--- config.mk ---
export PLATFORM = asap7
export DESIGN_NAME = imem_loader
export DESIGN_NICKNAME = d
export VERILOG_FILES = /design/src/rtl/imem_loader_pkg.sv /design/src/rtl/imem_loader_byte_packer.sv /design/src/rtl/imem_loader.sv
export SDC_FILE = /design/constraint.sdc
export NUM_CORES = 1
export LEC_CHECK = 0
export BUFFER_PORTS_ARGS = -buffer_cell BUFx2_ASAP7_75t_R
export CORE_ASPECT_RATIO = 0.75
export CORE_UTILIZATION = 44
export CORNER = BC
export DETAILED_ROUTE_END_ITERATION = 10
export GPL_ROUTABILITY_DRIVEN = 0
export PLACE_DENSITY = 0.66
export SLEW_MARGIN = 20
export SYNTH_ARGS = -nofsm -noshare
export SYNTH_HDL_FRONTEND = slang
export SYNTH_HIERARCHICAL = 1
export SYNTH_MINIMUM_KEEP_SIZE = 0
export SYNTH_SLANG_ARGS = --single-unit
--- constraint.sdc ---
# times in ps, capacitances in fF
create_clock -name clk -period 1030 [get_ports clk]
set_clock_uncertainty 10 [all_clocks]
set_input_delay 206 -clock clk [delete_from_list [all_inputs] [get_ports clk]]
set_output_delay 206 -clock clk [all_outputs]
set_load 5 [all_outputs]
--- src/rtl/imem_loader_pkg.sv ---
// Shared definitions for the instruction-memory loader: data widths,
// default frame parameters and the loader state encoding.
package imem_loader_pkg;

  localparam int BYTE_W         = 8;
  localparam int WORD_W         = 32;
  localparam int BYTES_PER_WORD = WORD_W / BYTE_W;

  localparam int                DEF_DEPTH     = 64;
  localparam logic [BYTE_W-1:0] DEF_SYNC_BYTE = 8'hA5;

  // ST_CHECK is only reachable when the trailing checksum byte is enabled
  typedef enum logic [2:0] {
    ST_IDLE,
    ST_COUNT,
    ST_DATA,
    ST_CHECK,
    ST_DONE,
    ST_ERR
  } ld_state_e;

endpackage

--- src/rtl/imem_loader_byte_packer.sv ---
// Big-endian byte-to-word packer: keeps the three earlier bytes of the
// current word and flags the cycle in which the fourth byte arrives, when
// the completed word is presented combinationally.
module imem_loader_byte_packer
  import imem_loader_pkg::*;
(
  input  logic              clk,
  input  logic              reset,
  input  logic              clr,
  input  logic              byte_vld,
  input  logic [BYTE_W-1:0] byte_in,
  output logic              word_vld,
  output logic [WORD_W-1:0] word
);

  logic [WORD_W-BYTE_W-1:0] sh_q, sh_d;
  logic [1:0]               cnt_q, cnt_d;

  assign word_vld = byte_vld && (cnt_q == 2'(BYTES_PER_WORD - 1));
  assign word     = {sh_q, byte_in};

  // Next-state: clear wins over shifting so a new frame starts on a word boundary
  always_comb begin
    sh_d  = sh_q;
    cnt_d = cnt_q;
    if (clr) begin
      sh_d  = '0;
      cnt_d = '0;
    end else if (byte_vld) begin
      sh_d  = {sh_q[WORD_W-2*BYTE_W-1:0], byte_in};
      cnt_d = cnt_q + 2'd1;
    end
  end

  // Shift register and byte counter state
  always_ff @(posedge clk or posedge reset) begin
    if (reset) begin
      sh_q  <= '0;
      cnt_q <= '0;
    end else begin
      sh_q  <= sh_d;
      cnt_q <= cnt_d;
    end
  end

endmodule

--- src/rtl/imem_loader.sv ---
// Instruction-memory loader: takes a framed byte stream
// (SYNC_BYTE, N, 4N data bytes MSB first), writes N words to instruction
// memory from address 0 and releases the CPU only once the image is complete.
// Optional build macro IMEM_LOADER_CHECKSUM_EN adds a trailing XOR checksum
// byte (N and all data bytes) that must match before the CPU is released.
module imem_loader
  import imem_loader_pkg::*;
#(
  parameter int                DEPTH     = DEF_DEPTH,
  parameter logic [BYTE_W-1:0] SYNC_BYTE = DEF_SYNC_BYTE
)
(
  input  logic              clk,
  input  logic              reset,
  input  logic              start,
  input  logic              in_valid,
  input  logic [BYTE_W-1:0] in_data,
  output logic              in_ready,
  output logic              wr_en,
  output logic [WORD_W-1:0] wr_addr,
  output logic [WORD_W-1:0] wr_data,
  output logic              cpu_hold,
  output logic              done,
  output logic              error
);

  // One extra bit so a count of DEPTH is representable and compares cleanly
  localparam int                IDX_W   = $clog2(DEPTH) + 1;
  localparam logic [BYTE_W:0]   DEPTH_B = (BYTE_W + 1)'(DEPTH);

  ld_state_e         state_q;
  logic [IDX_W-1:0]  count_q;
  logic [IDX_W-1:0]  word_idx_q;
  logic              wr_en_q;
  logic [WORD_W-1:0] wr_addr_q;
  logic [WORD_W-1:0] wr_data_q;
  logic              cpu_hold_q;
  logic              done_q;
  logic              error_q;
`ifdef IMEM_LOADER_CHECKSUM_EN
  logic [BYTE_W-1:0] csum_q;
`endif

  logic              accept;
  logic              all_words;
  logic              pk_clr;
  logic              pk_vld;
  logic              pk_word_vld;
  logic [WORD_W-1:0] pk_word;

  // All N words collected; the last write is still in flight this cycle
  assign all_words = (word_idx_q == count_q);

  // Stall input while the final word's write pulse is out so no stray
  // byte is swallowed before the state moves on
  assign in_ready = (state_q == ST_IDLE) || (state_q == ST_COUNT) ||
                    (state_q == ST_CHECK) ||
                    ((state_q == ST_DATA) && !all_words);
  assign accept   = in_valid && in_ready;

  assign pk_clr   = (state_q == ST_COUNT) && accept;
  assign pk_vld   = (state_q == ST_DATA) && accept;

  imem_loader_byte_packer u_pack (
    .clk      (clk),
    .reset    (reset),
    .clr      (pk_clr),
    .byte_vld (pk_vld),
    .byte_in  (in_data),
    .word_vld (pk_word_vld),
    .word     (pk_word)
  );

  // Frame FSM with registered memory-write and status outputs
  always_ff @(posedge clk or posedge reset) begin
    if (reset) begin
      state_q    <= ST_IDLE;
      count_q    <= '0;
      word_idx_q <= '0;
      wr_en_q    <= 1'b0;
      wr_addr_q  <= '0;
      wr_data_q  <= '0;
      cpu_hold_q <= 1'b1;
      done_q     <= 1'b0;
      error_q    <= 1'b0;
`ifdef IMEM_LOADER_CHECKSUM_EN
      csum_q     <= '0;
`endif
    end else begin
      wr_en_q <= 1'b0;
      case (state_q)
        ST_IDLE: begin
          if (accept && (in_data == SYNC_BYTE)) state_q <= ST_COUNT;
        end
        ST_COUNT: begin
          if (accept) begin
            if ((in_data == '0) || ({1'b0, in_data} > DEPTH_B)) begin
              state_q <= ST_ERR;
              error_q <= 1'b1;
            end else begin
              state_q    <= ST_DATA;
              count_q    <= in_data[IDX_W-1:0];
              word_idx_q <= '0;
`ifdef IMEM_LOADER_CHECKSUM_EN
              csum_q     <= in_data;
`endif
            end
          end
        end
        ST_DATA: begin
`ifdef IMEM_LOADER_CHECKSUM_EN
          if (accept) csum_q <= csum_q ^ in_data;
`endif
          if (pk_word_vld) begin
            wr_en_q    <= 1'b1;
            wr_data_q  <= pk_word;
            wr_addr_q  <= {{(WORD_W - IDX_W - 2){1'b0}}, word_idx_q, 2'b00};
            word_idx_q <= word_idx_q + 1'b1;
          end else if (all_words) begin
            // Reached only on the edge that ends the last write pulse
`ifdef IMEM_LOADER_CHECKSUM_EN
            state_q    <= ST_CHECK;
`else
            state_q    <= ST_DONE;
            done_q     <= 1'b1;
            cpu_hold_q <= 1'b0;
`endif
          end
        end
`ifdef IMEM_LOADER_CHECKSUM_EN
        ST_CHECK: begin
          if (accept) begin
            if (in_data == csum_q) begin
              state_q    <= ST_DONE;
              done_q     <= 1'b1;
              cpu_hold_q <= 1'b0;
            end else begin
              state_q    <= ST_ERR;
              error_q    <= 1'b1;
            end
          end
        end
`endif
        ST_DONE: begin
          if (start) begin
            state_q    <= ST_IDLE;
            done_q     <= 1'b0;
            cpu_hold_q <= 1'b1;
          end
        end
        ST_ERR: begin
          if (start) begin
            state_q <= ST_IDLE;
            error_q <= 1'b0;
          end
        end
        default: state_q <= ST_IDLE;
      endcase
    end
  end

  assign wr_en    = wr_en_q;
  assign wr_addr  = wr_addr_q;
  assign wr_data  = wr_data_q;
  assign cpu_hold = cpu_hold_q;
  assign done     = done_q;
  assign error    = error_q;

endmodule

After elaboration in Yosys (flattened, before gate mapping)
Index checks and enable logic that the tools add are counted.
Storage, ports and cells
  input port bits: 12
  logic and storage cells: 85
  ROM bits: 0
  output and inout bits: 69
  register bits after elaboration: 86
  RAM bits: 0
  memories kept: 0
  bits in latches: 0
Cells by class
  $add $sub $neg: 2
  $lt $le $gt $ge: 1
  equality and inequality tests: 18
  divide/modulo/power cells: 0
  multiplexer cells: 28
  shift operators: 0
  bitwise operators: 1
  multipliers: 0
  reduce and logical (&&, ||, !) cells: 24
Operators by type and width (number)
  2-to-1 mux 24 bit: 2
  2-to-1 mux 7 bit: 3
  2-to-1 mux 3 bit: 6
  != test 2 bit, second input constant: 7
  one-hot mux 7 bit (2 select lines): 1
  one-hot mux 3 bit (4 select lines): 1
  AND reduction 4 bit: 3
  2-to-1 mux 1 bit: 10
  == test 8 bit, second input constant: 1
  > comparator 8 x 7 -> 1 bit, second input constant: 1
  logical NOT 8 bit: 1
  nonzero test 2 bit: 4
  adder 7 x 1 -> 7 bit, second input constant: 1
  == test 7 bit: 1
  == test 3 x 2 -> 1 bit, second input constant: 2
  == test 3 bit, second input constant: 2
  logical AND 1 bit: 6
  != test 2 x 1 -> 1 bit, second input constant: 3
  one-hot mux 1 bit (2 select lines): 3
  AND reduction 5 bit: 1
  logical OR 1 bit: 4
  2-to-1 mux 2 bit: 2
  == test 3 x 1 -> 1 bit, second input constant: 1
  logical NOT 3 bit: 1
  7 further kinds: 7

Longest topological paths before layout
Gate-level depths: netlist of the first run.
  depth after elaboration: 9
  depth in mapped cells: 15
  gate-level depth less buffers: 10

Modules after synthesis
The synthesis of the first run kept the hierarchy.
By module, submodules not included
  imem_loader: times used 1, sequential area each 22.745 um^2, area an instance 44.075 um^2, cells an instance 316
  imem_loader_byte_packer: times used 1, sequential area each 9.856 um^2, area an instance 18.517 um^2, cells an instance 122

Worst setup path before layout of the first run
No wires, ideal clock.
  path type: input to register
  from: in in_valid
  to: reg word_idx_q[4]
  library setup time: 14.6 ps
  slack: 625.6 ps
  cell stages on the path: 9
  path buffers: 2
  data arrival time: 379.8 ps
  data required time: 1005.4 ps
  cells stage by stage: AND3x1 > BUFx12f > INVx11 > NOR3x2 > BUFx2 > NAND2x1 > OR5x1 > XOR2x2 > AND2x2
On the way
  longest elaborated chain between the ends: 5
  elaborated cells on any way between the ends: 6
  classes of those cells: eq/ne (2); reduce/logical (4)
RTL lines
  from (decl): line imem_loader.sv:16  | input logic in_valid,
  logical AND 1 bit: line imem_loader.sv:59  | assign accept = in_valid && in_ready;
  logical AND 1 bit: line imem_loader.sv:62  | assign pk_vld = (state_q == ST_DATA) && accept;
  logical AND 1 bit: line imem_loader_byte_packer.sv:19  | assign word_vld = byte_vld && (cnt_q == 2'(BYTES_PER_WORD - 1));
  net pk_word_vld: line imem_loader.sv:48  | logic pk_word_vld;
  != test 2 bit (no line)
  AND reduction 4 bit (no line)
  to (signal assigned): line imem_loader.sv:118  | word_idx_q <= word_idx_q + 1'b1;
  to (decl): line imem_loader.sv:33  | logic [IDX_W-1:0] word_idx_q;
The timed path passes the listed nets, and every way through them passes these cells.
A chain may end at the register's enable or synchronous reset.

Worst setup path in the final report of the first run
  from: reg state_q[1]
  to: reg word_idx_q[4]
On the way
  longest elaborated chain between the ends: 9
  elaborated cells on any way between the ends: 17
  classes of those cells: eq/ne (6); mux (1); reduce/logical (10)
RTL lines
  from (decl): line imem_loader.sv:31  | ld_state_e state_q;
  from (signal assigned): line imem_loader.sv:77  | state_q <= ST_IDLE;
  from (signal assigned): line imem_loader.sv:93  | if (accept && (in_data == SYNC_BYTE)) state_q <= ST_COUNT;
  from (signal assigned): line imem_loader.sv:98  | state_q <= ST_ERR;
  == test 3 x 1 -> 1 bit / logical NOT 3 bit (equally long branches): line imem_loader.sv:56  | assign in_ready = (state_q == ST_IDLE) || (state_q == ST_COUNT) ||
  logical OR 1 bit (2 in a row): line imem_loader.sv:56
  logical OR 1 bit: line imem_loader.sv:57  | (state_q == ST_CHECK) ||
  logical AND 1 bit: line imem_loader.sv:59
  logical AND 1 bit *: line imem_loader.sv:62
  net pk_vld: line imem_loader.sv:47  | logic pk_vld;
  logical AND 1 bit *: line imem_loader_byte_packer.sv:19
  net pk_word_vld: line imem_loader.sv:48
  != test 2 bit (no line) *
  AND reduction 4 bit (no line) *
Mark *: on every way through the listed nets, which the timed path passes. The rest lies on a longest branch.

==> parameters.txt, run 1 <==
Parameter                              Value

Power and ir drop
  Total chip power ... 283 µW
  Maximum vdd drop ... 1210 µV
  Pwr dens ... 3990 mW/mm²
  Pleak ... 37.0 nW

Setup path
  Element type at the critical path start ... register
  CP cell instances ... INVx1, AND3x1, AND3x1, BUFx12, BUFx6f, INVx11, NOR3x2, NAND2x1, BUFx6f, OR5x1, XOR2x2, AND2x2
  Critical Path Slowest Stage Cell ... AND3x1_ASAP7_75t_R
  Nature of the critical path endpoint ... register
  Slowest stage delay, CP ... 92 ps
  Worst-path maximum fanout ... 39
  Reg2Reg Capture Point ... word_idx_q[4]
  Largest delay share family, worst path ... simple AND/OR/NAND/NOR gates
  Worst Reg2Reg Path Length in Cells ... 12
  Number of buffers and inverters on the critical path ... 5
  Required @ worst endpoint ... 1055 ps
  Crit path arrival time ... 574 ps
  Start of the worst register-to-register path ... state_q[1]
  Setup slack on the worst flop-to-flop path ... 481 ps
  Type of the worst setup path ... reg2reg

Timing
  Final hold violation count ... 0
  Rel. slew slack ... 0.337
  Timing-limited maximum frequency ... 1.82 GHz
  Actual slew at the worst max-slew pin ... 212 ps
  Final critical-path required period ... 549 ps
  Final sum of negative setup slack ... 0 ps
  RSZ-0062 raised after global routing ... false
  Final count of pins violating max slew ... 0
  Fraction of the cycle the final worst path needs ... 0.533
  Final setup violation count ... 0
  Worst hold slack after final layout ... 29.0 ps

Logic synthesis
  Fraction of synthesized cell area in xor and xnor cells ... 0.0261
  Simple logic cell fraction of the synthesized area ... 0.118
  Compound-Gate Fraction of Synth Area ... 0.194
  Synth Cell Area ... 62.6 µm²
  Largest family of logic cells by synthesized area ... compound AO/OA/AOI/OAI gates
  Adder-cell area share of the yosys netlist ... 0
  Proportion of synthesized chip area in sequential cells ... 0.521
  Post-synthesis register bit count ... 86
  Average cell area after synthesis ... 0.143 µm²
  Post-Synthesis Cells ... 438
  Number of warning messages in the yosys log ... 33
  Cell variety after synth ... 36

Hold path
  Hold crit path type ... reg2reg
  Terminating pin of the worst hold path ... error
  Hold Startpoint ... error
  Number of cells on the worst hold path ... 1

Clocking
  Hold buffers post-CTS ... 0
  Clock buffer count from CTS ... 9
  CTS tree ... built
  Number of buffers between clock root and the deepest sink ... 2
  Clock latency reported for the late side of the worst-skew pair ... 49 ps
  H-tree levels ... 3
  CTS sink cnt ... 86
  Post-CTS setup buffer count ... 0
  Root Buffer Master ... BUFx4_ASAP7_75t_R
  Cells resized by post-CTS repair ... 0
  Clock slew at reported path FFs ... 19 ps

Die
  Count of boundary I/O pins ... 81
  Floorplan die area ... 194 µm²
  Site row count ... 37
  Core area ... 137 µm²
  Initial standard-cell utilization of the core ... 0.457
  Die boundary height ... 12.3 µm
  Die outline width ... 15.8 µm

Placement
  HPWL after DPL ... 802 µm
  # port buffers ... 55
  Instance area after placement ... 68.5 µm²

Finish
  Nets ... 569
  Count of inserted antenna diode cells ... 0
  Share of final-layout standard cells stronger than drive strength 1 ... 0.290
  Post-layout instance area ... 70.8 µm²
  Count of fill cells added during filler insertion ... 722
  Area growth, synth to finish ... 13.1%

Routing
  Total iterations of the first detailed-routing run ... 4
  Total wire length after detailed routing ... 1.12 mm
  DRT antenna net count ... 0
  Violation count after the first detailed-route iteration ... 147
  Detail-routed via count per cell ... 6.35
  Wire length per cell after detailed routing ... 1.76 µm
  Residual DRC count ... 0
  Number of vias after detailed routing ... 4036

Global routing
  First-pass GRT wire length ... 1.78 mm
  Overflow left after global routing ... 0
  Overall global routing resource usage ... 0.0715
  Maximum number of pins on one net before global-route repair ... 61
  Via count of the first global-routing pass ... 3584

Flow run
  Max_cap viols ... 0

Run status
  Outcome ... complete, no violations
==> layout make-up <==
cell class	instances	area, µm²	area share
Multi-Input combinational cell	207	21.1	0.298
Inverter	83	3.79	0.0535
Clock buffer	10	0.991	0.0140
Tie cell	111	4.86	0.0686
Tap cell	74	2.16	0.0305
Clock inverter	6	0.539	0.00762
Timing Repair Buffer	59	4.74	0.0669
Sequential cell	86	32.6	0.460
==> power by group <==
group	internal, mW	switching, mW	total, mW
sequential	0.124	0.0174	0.142
clock	0.0262	0.0457	0.0719
combinational	0.0331	0.0359	0.0690
==> worst max path at each step <==
| stage | end | depth (start not counted) | from |
|---|---|---|---|
| finish | word_idx_q[4] | 12 | state_q[1] |
| global placement | wr_addr[5] | 8 | in_valid |
| floorplan | word_idx_q[4] | 9 | in_valid |
| detailed placement | wr_addr[7] | 8 | in_valid |
| CTS | wr_addr[7] | 9 | state_q[1] |
| global route | word_idx_q[4] | 12 | state_q[1] |
==> metrics by stage <==
step | setup slack (ps) | util | instances
6_report | 481 | 0.517 | 636
3_5_place_dp | 340 | 0.500 | 616
5_1_grt | 467 | 0.517 | 636
3_3_place_gp | 347 | 0.500 | 616
4_1_cts | 388 | 0.511 | 632
2_1_floorplan | 626 | - | 546
==> metal layers <==
metal / share of wire / GRT usage / vias up / wire, µm
M1: - / - / 1485 / -
M2: 0.41 / 0.183 / 2239 / 458
M3: 0.44 / 0.123 / 263 / 488
M4: 0.12 / 0.0303 / 49 / 133
M5: 0.033 / 0.0199 / 0 / 37
M6: 0 / 0 / 0 / 0
M7: 0 / 0 / - / 0
==> Yosys cell counts (all sizes together) <==
master	instances	area, µm²
NOR2	3	0.262
OR5	2	0.233
OR4	4	0.408
AO221	1	0.146
OAI22	1	0.146
AOI22	1	0.146
DFFASRHQN	86	32.6
OAI21	3	0.350
OR3	6	0.539
AND2	4	0.350
OA211	24	2.80
TIELO	1	0.0437
AOI211	1	0.175
OA21	47	4.80
XNOR2	2	0.335
NAND2	42	3.67
AO21	38	3.32
NOR3	2	0.452
AND4	4	0.408
TIEHI	2	0.0875
OR2	1	0.0875
AOI21	1	0.117
INV	83	3.78
BUF	59	4.96
XOR2	8	1.30
AO32	1	0.117
AND3	11	0.962
==> logic make-up after synthesis <==
logic type	count (synthesis)
compound gates	118
xor+xnor	10
buf+inv	142
flops	86
other cells	3
simple gates	79
==> state kept, by name, indices dropped and copies added (netlist names) <==
signal,cells
wr_data,32
u_pack/sh_q,24
count_q,7
word_idx_q,7
wr_addr,7
state_q,3
u_pack/cnt_q,2
cpu_hold,1
done,1
error,1
wr_en,1
==> layout by cell type, fill, tap and decap left out, types with 2 or more instances in the layout <==
master / instances
AND2x2_ASAP7_75t_R: 4
AND3x1_ASAP7_75t_R: 11
AND4x1_ASAP7_75t_R: 4
AO21x1_ASAP7_75t_R: 38
BUFx2_ASAP7_75t_R: 56
BUFx4_ASAP7_75t_R: 9
BUFx6f_ASAP7_75t_R: 2
DFFASRHQNx1_ASAP7_75t_R: 86
INVx1_ASAP7_75t_R: 81
INVx3_ASAP7_75t_R: 2
INVx5_ASAP7_75t_R: 3
NAND2x1_ASAP7_75t_R: 42
NOR2x1_ASAP7_75t_R: 3
OA211x2_ASAP7_75t_R: 24
OA21x2_ASAP7_75t_R: 47
OAI21x1_ASAP7_75t_R: 3
OR3x1_ASAP7_75t_R: 5
OR4x1_ASAP7_75t_R: 4
OR5x1_ASAP7_75t_R: 2
TIEHIx1_ASAP7_75t_R: 86
TIELOx1_ASAP7_75t_R: 25
XOR2x2_ASAP7_75t_R: 7
==> worst register-to-register path, stage delays in order, from the launching register on <==
cell	delay [ps]
DFFASRHQNx1_ASAP7_75t_R	62
INVx1_ASAP7_75t_R	14
AND3x1_ASAP7_75t_R	93
AND3x1_ASAP7_75t_R	64
BUFx12_ASAP7_75t_R	38
BUFx6f_ASAP7_75t_R	22
INVx11_ASAP7_75t_R	13
NOR3x2_ASAP7_75t_R	40
NAND2x1_ASAP7_75t_R	68
BUFx6f_ASAP7_75t_R	33
OR5x1_ASAP7_75t_R	41
XOR2x2_ASAP7_75t_R	26
AND2x2_ASAP7_75t_R	14
(Power assumes the default switching activity.)
==> run 2: changes to the inputs <==
==> constraint.sdc (replaced) <==
# times in ps, capacitances in fF
create_clock -name clk -period 550 [get_ports clk]
set_clock_uncertainty 10 [all_clocks]
set_input_delay 110 -clock clk [delete_from_list [all_inputs] [get_ports clk]]
set_output_delay 110 -clock clk [all_outputs]
set_load 5 [all_outputs]
==> run 2 against run 1 <==
Clock-buffer cell count did not move. Sequential share of layout area is 0.29 points higher. Sequential power up 87%. Core utilization decreased by 0.32 points. Largest cell class unchanged. Highest routed layer unchanged.
==> parameters.txt, run 2 (same netlist as run 1, synthesis figures left out) <==
Parameter                              Value

Run status
  Outcome ... complete, no violations

Routing
  Total iterations of the first detailed-routing run ... 4
  DRT antenna net count ... 0
  Wire length per cell after detailed routing ... 1.79 µm
  Number of vias after detailed routing ... 4053
  Detail-routed via count per cell ... 6.39
  Total wire length after detailed routing ... 1.13 mm
  Residual DRC count ... 0
  Violation count after the first detailed-route iteration ... 152

Setup path
  Reg2Reg Capture Point ... wr_addr[7]
  Type of the worst setup path ... reg2reg
  Worst Reg2Reg Path Length in Cells ... 10
  Setup slack on the worst flop-to-flop path ... 124 ps
  Crit path arrival time ... 451 ps
  Nature of the critical path endpoint ... register
  Required @ worst endpoint ... 575 ps
  Element type at the critical path start ... register
  Start of the worst register-to-register path ... word_idx_q[1]
  Worst-path maximum fanout ... 38

Clocking
  Cells resized by post-CTS repair ... 0
  Hold buffers post-CTS ... 0
  Post-CTS setup buffer count ... 0
  Clock buffer count from CTS ... 9
  Clock slew at reported path FFs ... 19 ps
  CTS sink cnt ... 86
  CTS tree ... built
  Clock latency reported for the late side of the worst-skew pair ... 48 ps
  Number of buffers between clock root and the deepest sink ... 2
  H-tree levels ... 3
  Root Buffer Master ... BUFx4_ASAP7_75t_R

Die
  Count of boundary I/O pins ... 81
  Initial standard-cell utilization of the core ... 0.457
  Site row count ... 37
  Core area ... 137 µm²
  Die outline width ... 15.8 µm
  Die boundary height ... 12.3 µm
  Floorplan die area ... 194 µm²

Timing
  Final count of pins violating max slew ... 0
  Actual slew at the worst max-slew pin ... 205 ps
  Final critical-path required period ... 426 ps
  Fraction of the cycle the final worst path needs ... 0.774
  Rel. slew slack ... 0.358
  Timing-limited maximum frequency ... 2.35 GHz
  Post-route setup slack ... 124 ps
  Final setup violation count ... 0
  Worst hold slack after final layout ... 29.5 ps
  Final hold violation count ... 0
  RSZ-0062 raised after global routing ... false
  Final sum of negative setup slack ... 0 ps

Finish
  Area growth, synth to finish ... 12.4%
  Count of inserted antenna diode cells ... 0
  Most frequent cells in the layout ... 86 x DFFASRHQNx1_ASAP7_75t_R, 86 x TIEHIx1_ASAP7_75t_R, 81 x INVx1_ASAP7_75t_R, 55 x BUFx2_ASAP7_75t_R, 47 x OA21x2_ASAP7_75t_R
  Share of final-layout standard cells stronger than drive strength 1 ... 0.288
  Post-layout instance area ... 70.4 µm²
  Number of flip-flops under the largest register name ... 32
  Nets ... 568

Power and ir drop
  Sequential power share ... 0.499
  Pwr dens ... 7580 mW/mm²
  Maximum vdd drop ... 2490 µV
  Proportion of total power due to net switching ... 0.341
  Combinational share of power ... 0.239
  Cell internal power dissipation ... 351 µW
  Pleak ... 36.1 nW
  Net switching power ... 182 µW
  Clock network power share ... 0.262

Placement
  Instance area after placement ... 68.8 µm²
  Worst slack, placed ... 132 ps
  HPWL after DPL ... 791 µm
  # port buffers ... 55

Global routing
  Maximum number of pins on one net before global-route repair ... 61
  Overflow left after global routing ... 0
  Via count of the first global-routing pass ... 3674
  First-pass GRT wire length ... 1.80 mm
  Overall global routing resource usage ... 0.0723

Hold path
  Terminating pin of the worst hold path ... wr_addr[2]
  Number of cells on the worst hold path ... 1
  Hold crit path type ... reg2reg
  Hold Startpoint ... wr_addr[2]

Flow run
  Max_cap viols ... 0
[run 2: stage by stage]
stage                     total power [mW]  cells   util
after floorplan                      0.386    546      -
after global placement               0.398    619  0.502
after detailed placement             0.399    619  0.502
after CTS                            0.535    634  0.514
after global routing                 0.550    634  0.514
final                                0.533    634  0.514
[run 2: worst max-delay path, stage by stage (launching register included)]
cell and delay [ps]:
DFFASRHQNx1_ASAP7_75t_R 63, XOR2x1_ASAP7_75t_R 26, OR4x1_ASAP7_75t_R 26, OR4x1_ASAP7_75t_R 31, AND3x1_ASAP7_75t_R 33, INVx11_ASAP7_75t_R 16
NOR3x2_ASAP7_75t_R 48, NAND2x1_ASAP7_75t_R 59, INVx1_ASAP7_75t_R 53, NAND2x1_ASAP7_75t_R 18, OA21x2_ASAP7_75t_R 18
[run 2: area by class of cell]
type	count	area, µm²
tie cells	111	4.86
multi-input cells	207	21.1
fillers	751	66.7
repair buffers	58	4.27
clock inverters	5	0.408
clock buffers	10	1.15
well taps	74	2.16
flip-flops and latches	86	32.6
inverters	83	3.79
[run 2: power groups by stage]
stage | clock network, mW | logic [mW] | registers, mW
after floorplan | 0 | 0.120 | 0.267
after global placement | 0 | 0.127 | 0.272
after detailed placement | 0 | 0.127 | 0.272
after CTS | 0.141 | 0.128 | 0.266
after global routing | 0.148 | 0.134 | 0.268
final | 0.140 | 0.127 | 0.266
[run 2: layer usage]
| metal | wire [µm] | track usage |
|---|---|---|
| M2 | 468 | 0.182 |
| M3 | 489 | 0.126 |
| M4 | 136 | 0.0312 |
| M5 | 37 | 0.0210 |
| M6 | 0 | 0 |
| M7 | 0 | 0 |
[run 2: worst max path at each step]
stage,startpoint,to,slack [ps],cells after the start
after CTS,word_idx_q[1],wr_addr[8],129,10
after floorplan,state_q[1],word_idx_q[4],211,14
after global placement,word_idx_q[1],wr_addr[8],140,10
after detailed placement,word_idx_q[1],wr_addr[7],132,10
final,word_idx_q[1],wr_addr[7],124,10
after global routing,word_idx_q[1],wr_addr[7],107,10
==> run 3: changes to the inputs <==
--- a/config.mk
+++ b/config.mk
@@ -11,7 +11,7 @@
 export CORNER = BC
 export DETAILED_ROUTE_END_ITERATION = 10
 export GPL_ROUTABILITY_DRIVEN = 0
-export PLACE_DENSITY = 0.66
+export PLACE_DENSITY = 0.69
 export SLEW_MARGIN = 20
 export SYNTH_ARGS = -nofsm -noshare
 export SYNTH_HDL_FRONTEND = slang
==> constraint.sdc (replaced) <==
# times in ps, capacitances in fF
create_clock -name clk -period 360 [get_ports clk]
set_clock_uncertainty 10 [all_clocks]
set_input_delay 72 -clock clk [delete_from_list [all_inputs] [get_ports clk]]
set_output_delay 72 -clock clk [all_outputs]
set_load 5 [all_outputs]
==> run 3 against run 2 <==
Core utilization increased by 0.27 points. Critical path depth down 1. Final cell count rose by 0.63%. Combinational power increased by 55%. First-iteration DRC count is 32% lower. Sequential share of layout area fell by 0.24 points. Final area rose by 0.52%. Routed wire length increased by 0.80%. Register-to-register slack got worse by 110 ps. Global-route usage grew 0.13 points. Setup slack worse by 110 ps.
==> parameters.txt, run 3 (same netlist as run 1, synthesis figures left out) <==
Parameter                              Value

Run status
  Outcome ... complete, no violations

Setup path
  Critical Path Source ... word_idx_q[5]
  Element type at the critical path start ... register
  Setup slack on the worst flop-to-flop path ... 11 ps
  Worst Reg2Reg Path Length in Cells ... 9
  Type of the worst setup path ... reg2reg
  Start of the worst register-to-register path ... word_idx_q[5]
  Crit path arrival time ... 373 ps
  Reg2Reg Capture Point ... wr_data[15]
  Nature of the critical path endpoint ... register
  Required @ worst endpoint ... 384 ps
  Critical path capture point ... wr_data[15]
  Worst-path maximum fanout ... 37

Routing
  Detail-routed via count per cell ... 6.33
  Violation count after the first detailed-route iteration ... 103
  M4 wire len ... 146 µm
  Number of vias after detailed routing ... 4037
  DRT antenna net count ... 0
  Wire length the detailed router placed on M2 ... 448 µm
  Residual DRC count ... 0
  Total iterations of the first detailed-routing run ... 4
  Wire length per cell after detailed routing ... 1.79 µm
  M3 wire len ... 514 µm
  Total wire length after detailed routing ... 1.14 mm

Timing
  Rel. slew slack ... 0.470
  Actual slew at the worst max-slew pin ... 170 ps
  Timing-limited maximum frequency ... 2.86 GHz
  Final hold violation count ... 0
  Final setup violation count ... 0
  Post-route setup slack ... 10.8 ps
  Worst hold slack after final layout ... 29.5 ps
  Final count of pins violating max slew ... 0
  RSZ-0062 raised after global routing ... false
  Final sum of negative setup slack ... 0 ps
  Fraction of the cycle the final worst path needs ... 0.970
  Final critical-path required period ... 349 ps

Clocking
  Hold buffers post-CTS ... 0
  Clock latency reported for the late side of the worst-skew pair ... 49 ps
  CTS tree ... built
  Cells resized by post-CTS repair ... 0
  Clock buffer count from CTS ... 9
  Number of buffers between clock root and the deepest sink ... 2
  Root Buffer Master ... BUFx4_ASAP7_75t_R
  Post-CTS setup buffer count ... 0
  Clock slew at reported path FFs ... 21 ps
  H-tree levels ... 3
  CTS sink cnt ... 86

Power and ir drop
  Total chip power ... 822 µW
  Proportion of total power due to net switching ... 0.339
  Clock network power share ... 0.268
  Maximum vdd drop ... 3340 µV
  Sequential power share ... 0.493
  Pwr dens ... 11600 mW/mm²
  Net switching power ... 279 µW
  Combinational share of power ... 0.240
  Pleak ... 36.4 nW
  Cell internal power dissipation ... 543 µW

Global routing
  Maximum number of pins on one net before global-route repair ... 39
  Via count of the first global-routing pass ... 3678
  First-pass GRT wire length ... 1.83 mm
  Overflow left after global routing ... 0
  Overall global routing resource usage ... 0.0736

Finish
  Share of final-layout standard cells stronger than drive strength 1 ... 0.293
  Count of fill cells added during filler insertion ... 761
  Non-filler cells in the finished layout ... 638
  Count of inserted antenna diode cells ... 0
  Most frequent cells in the layout ... 86 x DFFASRHQNx1_ASAP7_75t_R, 86 x TIEHIx1_ASAP7_75t_R, 81 x INVx1_ASAP7_75t_R, 55 x BUFx2_ASAP7_75t_R, 47 x OA21x2_ASAP7_75t_R
  Post-layout instance area ... 70.7 µm²
  Post-layout util ... 0.516
  Area growth, synth to finish ... 13.0%
  Nets ... 571
  Number of flip-flops under the largest register name ... 32

Placement
  DP Cell Count ... 622
  Worst slack, placed ... 21.8 ps
  HPWL after DPL ... 820 µm
  Instance area after placement ... 69.1 µm²
  # port buffers ... 55

Die
  Die outline width ... 15.8 µm
  Floorplan die area ... 194 µm²
  Initial standard-cell utilization of the core ... 0.457
  Count of boundary I/O pins ... 81
  Core area ... 137 µm²
  Die boundary height ... 12.3 µm
  Site row count ... 37

Hold path
  Hold crit path type ... reg2reg

Flow run
  Max_cap viols ... 0
[run 3: per-layer routing]
metal	part of all wire	GRT usage	up-vias
M7	0	0	-
M6	0	0	0
M5	0.027	0.0176	0
M4	0.13	0.0334	49
M3	0.45	0.132	280
M2	0.39	0.182	2220
M1	-	-	1488
[run 3: power groups by stage]
stage          Sequential, mW  Clock, mW  Combinational, mW
5_1_grt                 0.409      0.232              0.208
6_report                0.405      0.220              0.197
3_3_place_gp            0.414          0              0.195
3_5_place_dp            0.414          0              0.196
2_1_floorplan           0.407          0              0.183
4_1_cts                 0.406      0.222              0.197
[run 3: cell type report]
type / instances / area [µm²] / area share
clock buffer: 11 / 1.27 / 0.0179
clock inverter: 5 / 0.394 / 0.00557
inverter: 83 / 3.79 / 0.0536
multi-input combinational: 207 / 21.1 / 0.299
sequential: 86 / 32.6 / 0.461
tap: 74 / 2.16 / 0.0305
tie: 111 / 4.86 / 0.0686
timing repair buffer: 61 / 4.53 / 0.0641
[run 3: worst max-delay path, cell delays in order, from the launching register on]
cell and delay, ps:
DFFASRHQNx1_ASAP7_75t_R 60, XOR2x2_ASAP7_75t_R 25, OR4x1_ASAP7_75t_R 26, OR4x1_ASAP7_75t_R 31, AND3x1_ASAP7_75t_R 34, INVx11_ASAP7_75t_R 16
NOR3x2_ASAP7_75t_R 16, NAND2x1_ASAP7_75t_R 23, BUFx3_ASAP7_75t_R 38, OA21x2_ASAP7_75t_R 28
[run 3: worst min-delay path by stage]
stage                           from         end  slack, ps  depth (start not counted)
after detailed placement       error       error         30                          1
after global placement         error       error         29                          1
after global routing      in_data[7]  wr_data[7]         30                          2
after floorplan                error       error         28                          1
after CTS                      error       error         30                          1
final                          error       error         30                          1
